`src/rtl/reorder_buffer_if.sv`:
```
// Purpose: bundles the reorder buffer's issue, writeback, lookup, commit and flush signals.
// Ports: slave modport = ROB side (issue/wb/search ids in; full, ids, search data, commit, clear out).
//        master modport = environment side (decoder, CDB, regfile), directions mirrored.
interface reorder_buffer_if #(
  parameter int ROB_WIDTH = 3
);
  // issue stage
  logic                 issue_valid;
  logic [1:0]           issue_type;
  logic [4:0]           issue_rd;
  logic                 issue_ready;
  logic [31:0]          issue_val;
  logic                 full;
  logic [ROB_WIDTH-1:0] issue_rob_id;
  // common data bus writeback
  logic                 wb_valid;
  logic [ROB_WIDTH-1:0] wb_rob_id;
  logic [31:0]          wb_val;
  logic                 wb_mispred;
  logic [31:0]          wb_target;
  // regfile dependency lookups
  logic [ROB_WIDTH-1:0] search_rob_id_1;
  logic [ROB_WIDTH-1:0] search_rob_id_2;
  logic                 search_ready_1;
  logic                 search_ready_2;
  logic [31:0]          search_val_1;
  logic [31:0]          search_val_2;
  // retirement and flush
  logic [4:0]           commit_reg_id;
  logic [31:0]          commit_val;
  logic [ROB_WIDTH-1:0] commit_rob_id;
  logic                 commit_store;
  logic                 clear;
  logic [31:0]          clear_pc;

  modport slave (
    input  issue_valid, issue_type, issue_rd, issue_ready, issue_val,
    input  wb_valid, wb_rob_id, wb_val, wb_mispred, wb_target,
    input  search_rob_id_1, search_rob_id_2,
    output full, issue_rob_id,
    output search_ready_1, search_ready_2, search_val_1, search_val_2,
    output commit_reg_id, commit_val, commit_rob_id, commit_store, clear, clear_pc
  );

  modport master (
    output issue_valid, issue_type, issue_rd, issue_ready, issue_val,
    output wb_valid, wb_rob_id, wb_val, wb_mispred, wb_target,
    output search_rob_id_1, search_rob_id_2,
    input  full, issue_rob_id,
    input  search_ready_1, search_ready_2, search_val_1, search_val_2,
    input  commit_reg_id, commit_val, commit_rob_id, commit_store, clear, clear_pc
  );
endinterface

```
`src/rtl/reorder_buffer.sv`:
```
// Purpose: circular in-order-retire reorder buffer; allocates at tail, captures CDB results, retires at head.
// Latency: issue/writeback land on the next edge; a ready head retires on the following edge (registered commit).
// Backpressure: full blocks issue (decoder holds); rdy_in=0 freezes all state; mispredicted retire flushes.
// Ports: clk_in, rst_n_in (async, active-low), rdy_in (stall), rob_if (slave modport of reorder_buffer_if).
module reorder_buffer #(
  parameter int ROB_WIDTH = 3
) (
  input  logic              clk_in,
  input  logic              rst_n_in,
  input  logic              rdy_in,
  reorder_buffer_if.slave   rob_if
);

  localparam int DEPTH = 1 << ROB_WIDTH;

  typedef enum logic [1:0] {
    T_REG    = 2'd0,
    T_STORE  = 2'd1,
    T_BRANCH = 2'd2,
    T_JUMP   = 2'd3
  } rob_type_e;

  typedef struct packed {
    logic        busy;
    logic        ready;
    logic        mispred;
    rob_type_e   typ;
    logic [4:0]  rd;
    logic [31:0] val;
    logic [31:0] target;
  } rob_entry_t;

  rob_entry_t           r_ent [DEPTH];
  logic [ROB_WIDTH-1:0] r_head;
  logic [ROB_WIDTH-1:0] r_tail;
  logic [ROB_WIDTH:0]   r_count;

  logic [4:0]           r_commit_reg_id;
  logic [31:0]          r_commit_val;
  logic [ROB_WIDTH-1:0] r_commit_rob_id;
  logic                 r_commit_store;
  logic                 r_clear;
  logic [31:0]          r_clear_pc;

  rob_entry_t w_head_ent;
  logic       w_full;
  logic       w_commit;
  logic       w_flush;
  logic       w_issue;
  logic       w_wb;

  // All decisions use state at cycle start: a writeback this cycle cannot
  // retire this cycle, and a full buffer rejects issue even if head retires.
  assign w_head_ent = r_ent[r_head];
  assign w_full     = (r_count == (ROB_WIDTH+1)'(DEPTH));
  assign w_commit   = w_head_ent.busy && w_head_ent.ready;
  assign w_flush    = w_commit && w_head_ent.mispred &&
                      (w_head_ent.typ == T_BRANCH || w_head_ent.typ == T_JUMP);
  assign w_issue    = rob_if.issue_valid && !w_full;
  assign w_wb       = rob_if.wb_valid && r_ent[rob_if.wb_rob_id].busy;

  // Entry storage. Issue targets a non-busy slot and writeback only busy
  // ones, so the two never collide; a flush drops both.
  always_ff @(posedge clk_in or negedge rst_n_in) begin
    if (!rst_n_in) begin
      for (int i = 0; i < DEPTH; i++) r_ent[i] <= '0;
    end else if (rdy_in) begin
      if (w_flush) begin
        // ready/val survive the flush, only ownership is dropped
        for (int i = 0; i < DEPTH; i++) r_ent[i].busy <= 1'b0;
      end else begin
        if (w_wb) begin
          r_ent[rob_if.wb_rob_id].ready   <= 1'b1;
          r_ent[rob_if.wb_rob_id].val     <= rob_if.wb_val;
          r_ent[rob_if.wb_rob_id].mispred <= rob_if.wb_mispred;
          r_ent[rob_if.wb_rob_id].target  <= rob_if.wb_target;
        end
        if (w_commit) r_ent[r_head].busy <= 1'b0;
        if (w_issue) begin
          r_ent[r_tail].busy    <= 1'b1;
          r_ent[r_tail].ready   <= rob_if.issue_ready;
          r_ent[r_tail].mispred <= 1'b0;
          r_ent[r_tail].typ     <= rob_type_e'(rob_if.issue_type);
          r_ent[r_tail].rd      <= rob_if.issue_rd;
          r_ent[r_tail].val     <= rob_if.issue_val;
          r_ent[r_tail].target  <= r_ent[r_tail].target;
        end
      end
    end
  end

  // Head/tail wrap naturally at DEPTH; count disambiguates full from empty.
  always_ff @(posedge clk_in or negedge rst_n_in) begin
    if (!rst_n_in) begin
      r_head  <= '0;
      r_tail  <= '0;
      r_count <= '0;
    end else if (rdy_in) begin
      if (w_flush) begin
        r_head  <= '0;
        r_tail  <= '0;
        r_count <= '0;
      end else begin
        if (w_commit) r_head <= r_head + 1'b1;
        if (w_issue)  r_tail <= r_tail + 1'b1;
        case ({w_issue, w_commit})
          2'b10:   r_count <= r_count + 1'b1;
          2'b01:   r_count <= r_count - 1'b1;
          default: r_count <= r_count;
        endcase
      end
    end
  end

  // Registered retire port. commit_val/commit_rob_id and clear_pc hold
  // between events; the pulse-style fields return to zero when idle.
  always_ff @(posedge clk_in or negedge rst_n_in) begin
    if (!rst_n_in) begin
      r_commit_reg_id <= '0;
      r_commit_val    <= '0;
      r_commit_rob_id <= '0;
      r_commit_store  <= 1'b0;
      r_clear         <= 1'b0;
      r_clear_pc      <= '0;
    end else if (rdy_in) begin
      if (w_commit) begin
        r_commit_rob_id <= r_head;
        r_commit_val    <= w_head_ent.val;
        r_commit_reg_id <= (w_head_ent.typ == T_REG || w_head_ent.typ == T_JUMP) ?
                           w_head_ent.rd : 5'd0;
        r_commit_store  <= (w_head_ent.typ == T_STORE);
      end else begin
        r_commit_reg_id <= '0;
        r_commit_store  <= 1'b0;
      end
      r_clear <= w_flush;
      if (w_flush) r_clear_pc <= w_head_ent.target;
    end
  end

  assign rob_if.full           = w_full;
  assign rob_if.issue_rob_id   = r_tail;
  // Lookups read stored entry state only; no forwarding from the CDB.
  assign rob_if.search_ready_1 = r_ent[rob_if.search_rob_id_1].ready;
  assign rob_if.search_val_1   = r_ent[rob_if.search_rob_id_1].val;
  assign rob_if.search_ready_2 = r_ent[rob_if.search_rob_id_2].ready;
  assign rob_if.search_val_2   = r_ent[rob_if.search_rob_id_2].val;
  assign rob_if.commit_reg_id  = r_commit_reg_id;
  assign rob_if.commit_val     = r_commit_val;
  assign rob_if.commit_rob_id  = r_commit_rob_id;
  assign rob_if.commit_store   = r_commit_store;
  assign rob_if.clear          = r_clear;
  assign rob_if.clear_pc       = r_clear_pc;

endmodule

```
`src/flat_wrapper.sv`:
```
// flat-port wrapper written by rule: the top's interface ports become plain ports
module reorder_buffer_flat 
#(
  parameter int ROB_WIDTH = 3
)
  (clk_in, rst_n_in, rdy_in, rob_if_issue_valid, rob_if_issue_type, rob_if_issue_rd, rob_if_issue_ready, rob_if_issue_val, rob_if_wb_valid, rob_if_wb_rob_id, rob_if_wb_val, rob_if_wb_mispred, rob_if_wb_target, rob_if_search_rob_id_1, rob_if_search_rob_id_2, rob_if_full, rob_if_issue_rob_id, rob_if_search_ready_1, rob_if_search_ready_2, rob_if_search_val_1, rob_if_search_val_2, rob_if_commit_reg_id, rob_if_commit_val, rob_if_commit_rob_id, rob_if_commit_store, rob_if_clear, rob_if_clear_pc);
  reorder_buffer_if #(.ROB_WIDTH(ROB_WIDTH)) rob_if_i ();
  input  logic clk_in;
  input  logic rst_n_in;
  input  logic rdy_in;
  input wire logic [$bits(rob_if_i.issue_valid)-1:0] rob_if_issue_valid;
  input wire logic [$bits(rob_if_i.issue_type)-1:0] rob_if_issue_type;
  input wire logic [$bits(rob_if_i.issue_rd)-1:0] rob_if_issue_rd;
  input wire logic [$bits(rob_if_i.issue_ready)-1:0] rob_if_issue_ready;
  input wire logic [$bits(rob_if_i.issue_val)-1:0] rob_if_issue_val;
  input wire logic [$bits(rob_if_i.wb_valid)-1:0] rob_if_wb_valid;
  input wire logic [$bits(rob_if_i.wb_rob_id)-1:0] rob_if_wb_rob_id;
  input wire logic [$bits(rob_if_i.wb_val)-1:0] rob_if_wb_val;
  input wire logic [$bits(rob_if_i.wb_mispred)-1:0] rob_if_wb_mispred;
  input wire logic [$bits(rob_if_i.wb_target)-1:0] rob_if_wb_target;
  input wire logic [$bits(rob_if_i.search_rob_id_1)-1:0] rob_if_search_rob_id_1;
  input wire logic [$bits(rob_if_i.search_rob_id_2)-1:0] rob_if_search_rob_id_2;
  output wire logic [$bits(rob_if_i.full)-1:0] rob_if_full;
  output wire logic [$bits(rob_if_i.issue_rob_id)-1:0] rob_if_issue_rob_id;
  output wire logic [$bits(rob_if_i.search_ready_1)-1:0] rob_if_search_ready_1;
  output wire logic [$bits(rob_if_i.search_ready_2)-1:0] rob_if_search_ready_2;
  output wire logic [$bits(rob_if_i.search_val_1)-1:0] rob_if_search_val_1;
  output wire logic [$bits(rob_if_i.search_val_2)-1:0] rob_if_search_val_2;
  output wire logic [$bits(rob_if_i.commit_reg_id)-1:0] rob_if_commit_reg_id;
  output wire logic [$bits(rob_if_i.commit_val)-1:0] rob_if_commit_val;
  output wire logic [$bits(rob_if_i.commit_rob_id)-1:0] rob_if_commit_rob_id;
  output wire logic [$bits(rob_if_i.commit_store)-1:0] rob_if_commit_store;
  output wire logic [$bits(rob_if_i.clear)-1:0] rob_if_clear;
  output wire logic [$bits(rob_if_i.clear_pc)-1:0] rob_if_clear_pc;
  assign rob_if_i.issue_valid = rob_if_issue_valid;
  assign rob_if_i.issue_type = rob_if_issue_type;
  assign rob_if_i.issue_rd = rob_if_issue_rd;
  assign rob_if_i.issue_ready = rob_if_issue_ready;
  assign rob_if_i.issue_val = rob_if_issue_val;
  assign rob_if_i.wb_valid = rob_if_wb_valid;
  assign rob_if_i.wb_rob_id = rob_if_wb_rob_id;
  assign rob_if_i.wb_val = rob_if_wb_val;
  assign rob_if_i.wb_mispred = rob_if_wb_mispred;
  assign rob_if_i.wb_target = rob_if_wb_target;
  assign rob_if_i.search_rob_id_1 = rob_if_search_rob_id_1;
  assign rob_if_i.search_rob_id_2 = rob_if_search_rob_id_2;
  assign rob_if_full = rob_if_i.full;
  assign rob_if_issue_rob_id = rob_if_i.issue_rob_id;
  assign rob_if_search_ready_1 = rob_if_i.search_ready_1;
  assign rob_if_search_ready_2 = rob_if_i.search_ready_2;
  assign rob_if_search_val_1 = rob_if_i.search_val_1;
  assign rob_if_search_val_2 = rob_if_i.search_val_2;
  assign rob_if_commit_reg_id = rob_if_i.commit_reg_id;
  assign rob_if_commit_val = rob_if_i.commit_val;
  assign rob_if_commit_rob_id = rob_if_i.commit_rob_id;
  assign rob_if_commit_store = rob_if_i.commit_store;
  assign rob_if_clear = rob_if_i.clear;
  assign rob_if_clear_pc = rob_if_i.clear_pc;
  reorder_buffer #(.ROB_WIDTH(ROB_WIDTH)) u_core (.clk_in(clk_in), .rst_n_in(rst_n_in), .rdy_in(rdy_in), .rob_if(rob_if_i));
endmodule
```
`config.mk`:
```
export PLATFORM = asap7
export DESIGN_NAME = reorder_buffer_flat
export DESIGN_NICKNAME = d
export VERILOG_FILES = /design/src/rtl/reorder_buffer_if.sv /design/src/rtl/reorder_buffer.sv /design/src/flat_wrapper.sv
export SDC_FILE = /design/constraint.sdc
export NUM_CORES = 2
export LEC_CHECK = 0
export BUFFER_PORTS_ARGS = -buffer_cell BUFx2_ASAP7_75t_R
export CAP_MARGIN = 40
export CELL_PAD_IN_SITES_DETAIL_PLACEMENT = 0
export CELL_PAD_IN_SITES_GLOBAL_PLACEMENT = 2
export CORE_ASPECT_RATIO = 0.6
export CORE_MARGIN = 1
export CORE_UTILIZATION = 28
export CORNER = TC
export CTS_CLUSTER_DIAMETER = 50
export CTS_CLUSTER_SIZE = 14
export DETAILED_ROUTE_END_ITERATION = 6
export PLACE_DENSITY = 0.63
export SKIP_CTS_REPAIR_TIMING = 1
export SLEW_MARGIN = 15
export SYNTH_ARGS = -nofsm -noshare
export SYNTH_HDL_FRONTEND = slang
export SYNTH_SLANG_ARGS = --single-unit
export TNS_END_PERCENT = 100
```
`constraint.sdc`:
```
# times in ps, capacitances in fF
create_clock -name clk_in -period 540 [get_ports clk_in]
set_input_delay 81 -clock clk_in [delete_from_list [all_inputs] [get_ports clk_in]]
set_output_delay 81 -clock clk_in [all_outputs]
set_load 1 [all_outputs]
```
; Word-level counts from Yosys, hierarchy flattened
; Cells that the tools add are included.
[op_classes]
magnitude_cmp = 8
n_eq_ne = 6
addsub = 4
bitwise = 6
mux = 75
reduce_logical = 21
[ops]
columns = cell, count
row1 = $bwmux W592, 12
row2 = $mux W592, 7
row3 = $demux W74 S3, 12
row4 = $bmux W74 S3, 5
row5 = $mux W74, 6
row6 = $mux W73, 6
row7 = $mux W72, 2
row8 = $mux W32, 4
row9 = $mux W64, 2
row10 = $mux W71, 1
row11 = $mux W69, 1
row12 = $ge A4 B4 Y1 const B, 5
row13 = $not A3 Y4, 5
row14 = $lt A4 B1 Y1 const B, 3
row15 = $mux W3, 4
row16 = $reduce_and A2 Y1, 6
row17 = $mux W5, 2
row18 = $mux W1, 9
row19 = $logic_and A1 B1 Y1, 8
row20 = $pmux W4 S2, 1
row21 = $add A3 B1 Y3 const B, 2
row22 = $eq A2 B2 Y1 const B, 3
row23 = $add A4 B1 Y4 const B, 1
row24 = $eq A2 B1 Y1 const B, 2
row25 = 9 further kinds, 11
[word_totals]
ff_bits = 676
output_inout_bits = 144
input_bits = 119

; Longest topological paths before layout
[logic_depth]
ltp_word = 25
ltp_mapped = 13
depth_no_buf = 10

; Worst setup path after synthesis
; Ideal clock, no wire load.
[synth_path]
path_type = flip-flop to flip-flop
from = reg u_core.r_head[0]
to = reg u_core.r_count[2]
t_arrival_ps = 402.2
path_stages_with_launch = 14
path_slack_ps = 119.0
setup_time_ps = 18.8
period_less_slack_ps = 421.0
required_ps = 521.2
cell_sequence = DFFASRHQNx1 BUFx6f NAND2x1 OA211x2 OR3x1 AND4x1 BUFx6f BUFx2 NAND2x1 FAx1 XOR2x2 AND3x1 OA21x2 OR3x1
[synth_between]
elab_chain_cells = 9
elab_cells_between_ends = 16
cone_classes = eq/ne (4) / mux (5) / bitwise (1) / reduce/logical (6)
[synth_lines]
columns = element, line
row1 = "start, declared", reorder_buffer.sv:34  ; logic [ROB_WIDTH-1:0] r_head;
row2 = "start signal, assigned", reorder_buffer.sv:104  ; if (w_commit) r_head <= r_head + 1'b1;
row3 = $not A3 Y4 (not written as such) (*), reorder_buffer.sv:54  ; assign w_head_ent = r_ent[r_head];
row4 = $bmux W74 S3 (*), reorder_buffer.sv:54
row5 = $mux W74 (not written as such) (*) (2 in a row), reorder_buffer.sv:54
row6 = $eq A2 B2 Y1 / $logic_and A1 B1 Y1 (equally long branches), "reorder_buffer.sv:58, reorder_buffer.sv:56"
row7 = $logic_or A1 B1 Y1 / $logic_and A1 B1 Y1 (equally long branches), "reorder_buffer.sv:58, reorder_buffer.sv:57"
row8 = $logic_and A1 B1 Y1, reorder_buffer.sv:57  ; assign w_flush = w_commit && w_head_ent.mispred &&
row9 = $reduce_bool A3 Y1 (no source line), --
row10 = $reduce_and A2 Y1 (no source line), --
row11 = "end signal, assigned", reorder_buffer.sv:107  ; 2'b10: r_count <= r_count + 1'b1;
row12 = "end signal, assigned", reorder_buffer.sv:108  ; 2'b01: r_count <= r_count - 1'b1;
row13 = "end signal, assigned", reorder_buffer.sv:109  ; default: r_count <= r_count;
row14 = "end, declared", reorder_buffer.sv:36  ; logic [ROB_WIDTH:0] r_count;
; Mark *: on every way between the ends. The rest lies on a longest branch, timed or not. The select of a mux whose other input is x is not followed.
; A chain may end at the register's enable or synchronous reset.

; Worst setup path after layout
[layout_path]
from = reg u_core.r_head[0]
to = reg u_core.r_ent[144] (netlist name)
[layout_between]
elab_chain_cells = 16
elab_cells_between_ends = 25
cone_classes = eq/ne (2) / mux (16) / bitwise (2) / reduce/logical (5)
[layout_lines]
columns = element, line
row1 = $not A3 Y4 (not written as such) (*), "reorder_buffer.sv:54, reorder_buffer.sv:78"
row2 = $bmux W74 S3, reorder_buffer.sv:54
row3 = $mux W74 (not written as such) (2 in a row), reorder_buffer.sv:54
row4 = $logic_and A1 B1 Y1, reorder_buffer.sv:56  ; assign w_commit = w_head_ent.busy && w_head_ent.ready;
row5 = $mux W592, reorder_buffer.sv:78  ; if (w_commit) r_ent[r_head].busy <= 1'b0;
row6 = $mux W592, reorder_buffer.sv:68  ; if (w_flush) begin
row7 = $mux W592, reorder_buffer.sv:67  ; end else if (rdy_in) begin
row8 = $bwmux W592, reorder_buffer.sv:80  ; r_ent[r_tail].busy <= 1'b1;
row9 = $bwmux W592, reorder_buffer.sv:81  ; r_ent[r_tail].ready <= rob_if.issue_ready;
row10 = $bwmux W592, reorder_buffer.sv:82  ; r_ent[r_tail].mispred <= 1'b0;
row11 = $bwmux W592, reorder_buffer.sv:83  ; r_ent[r_tail].typ <= rob_type_e'(rob_if.issue_type);
row12 = $bwmux W592, reorder_buffer.sv:84  ; r_ent[r_tail].rd <= rob_if.issue_rd;
row13 = $bwmux W592, reorder_buffer.sv:85  ; r_ent[r_tail].val <= rob_if.issue_val;
row14 = $bwmux W592, reorder_buffer.sv:86  ; r_ent[r_tail].target <= r_ent[r_tail].target;
row15 = $mux W592, reorder_buffer.sv:79  ; if (w_issue) begin
row16 = "end, declared", reorder_buffer.sv:33  ; rob_entry_t r_ent [DEPTH];
; Marked as above.

==> results.yml <==
synthesis:
  synth_cell_types: 43
  synth_cells: 5335
  netlist_top_cells_count: "818 x AO21x1, 676 x DFFASRHQNx1, 550 x OA211x2, 499 x INVx1, 463 x NAND2x1"
  synth-compound-area-share_pct: 36.3
  yosysTopAreaCell: "DFFASRHQNx1"
  yosysMostFrequentCell: "AO21x1"
  syn_avg_cell_area_sq_um: 0.130
  synth_comb_area_leader: "compound AO/OA/AOI/OAI gates"
  yosys-top-cells-area: "DFFASRHQNx1 37%, AO21x1 10%, OA211x2 9.3%"
  synth_adder_area_share_pct: 0.0295
  yosysTopAreaCellShare_pct: 37.0
  yosysSeqAreaShare_pct: 37.0
  synth_xor_area_share_pct: 0.0927
  synth_seq_cells: 676
  synth-simple-area-share_pct: 17.2
  ys.flop_type: "DFFASRHQNx1"
  syn_area_sq_um: 692
  async_flop_share_pct: 100
  ys_warn_count: 1
power_and_ir_drop:
  power.density_nw_per_um2: 13600
  p_leak_nw: 524
  ir_worst_vdd_mv: 5.62
  fin_total_pwr_mw: 10.3
  pwr-share-seq_pct: 30.6
  clock_power_share_pct: 15.7
  p_sw_mw: 4.23
  comb_power_share_pct: 53.6
  switching_share_pct: 41.3
  p_int_mw: 6.02
layout:
  drive_gt1_share_pct: 24.9
  area_growth_pct: 9.30
  fin_util_pct: 30.8
  fillers: 11600
  final_nets: 6071
  diodes: 0
  final_area_sq_um: 756
timing:
  max_freq_ghz: 1.87
  rsz0062_at_grt: "no"
  hold_viol_final: 0
  skew_ps: 14.8
  drv_slew: 0
  worst_pin_slew_ps: 274
  finalSetupViolations: 0
  fin_crit_sh_pct: 98.8
  setup_tns_ps: 0
  hold_ws_ps: 11.0
  period_minus_slack_ps: 534
  slew_headroom_pct: 14.2
floorplanning:
  die_x_um: 66.2
  rows: 142
  start_util_pct: 28.1
  fp.dieH_um: 40.5
  io_pins: 263
  dieArea_sq_um: 2680
  design.core.area_sq_um: 2460
route:
  wl_per_cell_um: 4.37
  wl_um: 27900
  viasPerCell: 9.56
  wl_m3_um: 11800
  drc: 0
  m4_length_um: 3300
  antenna_left: 0
  num_vias: 61000
  first_pass_iters: 5
  wl_m2_um: 12000
  first_iter_violations: 1678
critical_path:
  rr_startpoint: "u_core.r_head[0]"
  cp-startpoint: "u_core.r_head[0]"
  cp_data_required_time_ps: 629
  critPathMaxFanout: 87
  end_kind: "flip-flop"
  startpoint_type: "flip-flop"
  critPathKind: "flip-flop to flip-flop"
  cp.arrival_ps: 622
run:
  drv_cap: 0
clock_network:
  clkLatencyLatePin_ps: 103
  clockBufferDepth: 3
  htree_levels: 2
  cts_buffers: 54
  root_buffer: "BUFx16f"
  cts.reportedPaths.clkPinSlew_ps: 14
  cts_sinks: 676
  cts_tree: "built"
place:
  post_dp_cell_area_sq_um: 731
  place_congestion: 0.557
  io_buffers: 262
  dp_hpwl_um: 15800
run_status:
  outcome: "finished clean"
hold_path:
  hp-class: "input port to asynchronous set/reset pin"
grt:
  gr-total-overflow: 0
  track_usage_pct: 11.8
  grt_pass1_vias: 49000
  grt_pass1_wl_um: 37400
  grt_max_degree: 135
==> sequential cells by signal, indices dropped and copies added (netlist names) <==
name / flops
u_core.r_count: 4
u_core.rob_if.commit_reg_id: 5
u_core.rob_if.commit_val: 32
u_core.r_head: 3
u_core.rob_if.clear: 1
u_core.rob_if.clear_pc: 32
u_core.rob_if.commit_rob_id: 3
u_core.rob_if.commit_store: 1
u_core.r_ent: 592
u_core.rob_if.issue_rob_id: 3
==> metrics by stage <==
| stage | cells | worst slack [ps] |
|---|---|---|
| 2_1_floorplan | 6010 | 119 |
| 3_3_place_gp | 6319 | 53.2 |
| 3_5_place_dp | 6320 | 43.1 |
| 4_1_cts | 6378 | 36.0 |
| 5_1_grt | 6381 | 4.63 |
| 6_report | 6381 | 6.45 |
==> layout make-up <==
| cell class | count | area [sq um] | share of cell area [%] |
|---|---|---|---|
| tie cells | 676 | 29.6 | 3.91 |
| inverters | 501 | 22.1 | 2.92 |
| multi-input cells | 3616 | 371 | 49.1 |
| clock inverters | 4 | 1.69 | 0.224 |
| flip-flops and latches | 676 | 256 | 33.9 |
| repair buffers | 426 | 39.9 | 5.27 |
| clock buffers | 54 | 23.0 | 3.05 |
| well taps | 428 | 12.5 | 1.65 |
==> metal layers <==
layer / global-route usage (%) / vias up
M3: 20.8 / 4961
M2: 31.6 / 36100
M6: 0 / 0
M4: 3.81 / 407
M7: 0 / -
M1: - / 19600
M5: 2.17 / 2
==> logic make-up (layout without fill, tap and decap cells) <==
group,count (synthesis),in the layout
AOI/OAI and AO/OA,2265,2265
adders and majority gates,1,1
xor gates and xnor gates,4,4
and+or+nand+nor,1346,1346
buffers and inverters,1042,985
other,1,676
DFF,676,676
==> worst paths after layout <==
path,to,slack [ps],cells past startpoint
max,u_core.r_ent[144],6,9
min,u_core.r_ent[266],11,2
max reg2reg,u_core.r_ent[144],6,9
min reg2reg,u_core.r_ent[71],57,1
max in group asynchronous,u_core.r_ent[188],339,4
min in group clk_in,u_core.r_ent[245],12,3
==> power by group through the flow <==
stage | Clock [mW] | Sequential [mW] | Combinational, mW
2_1_floorplan | 0 | 3.06 | 4.49
3_3_place_gp | 0 | 3.17 | 5.40
3_5_place_dp | 0 | 3.16 | 5.42
4_1_cts | 1.62 | 3.14 | 5.44
5_1_grt | 1.67 | 3.19 | 5.73
6_report | 1.61 | 3.14 | 5.50
==> cells in the final DEF, fill, tap and decap left out, drive strengths merged, types with 4 or more instances in the layout <==
cell type	Yosys	layout
OA222	22	22
OR2	5	5
AO22	406	406
TIEHI	1	676
AND3	84	84
AOI22	6	6
NOR3	11	11
OR4	15	15
AOI221	34	34
NAND2	466	466
INV	501	502
AOI21	80	80
AO221	4	4
OR3	174	174
AO21	818	818
AND4	10	10
DFFASRHQN	676	676
NOR2	413	413
OA21	126	126
OA211	550	550
OA22	31	31
AO32	163	163
OAI21	15	15
OAI22	8	8
BUF	541	480
AND2	166	166
==> worst max-delay path, cell delays in order (launching register included) <==
cell and delay (ps):
DFFASRHQNx1 64, BUFx10 38, NAND2x1 31, OA211x2 33
NOR3x1 22, OR4x1 56, OA21x2 47, BUFx10 38
AND2x2 74, AO21x1 26
Power figures use the tool's default switching activity.
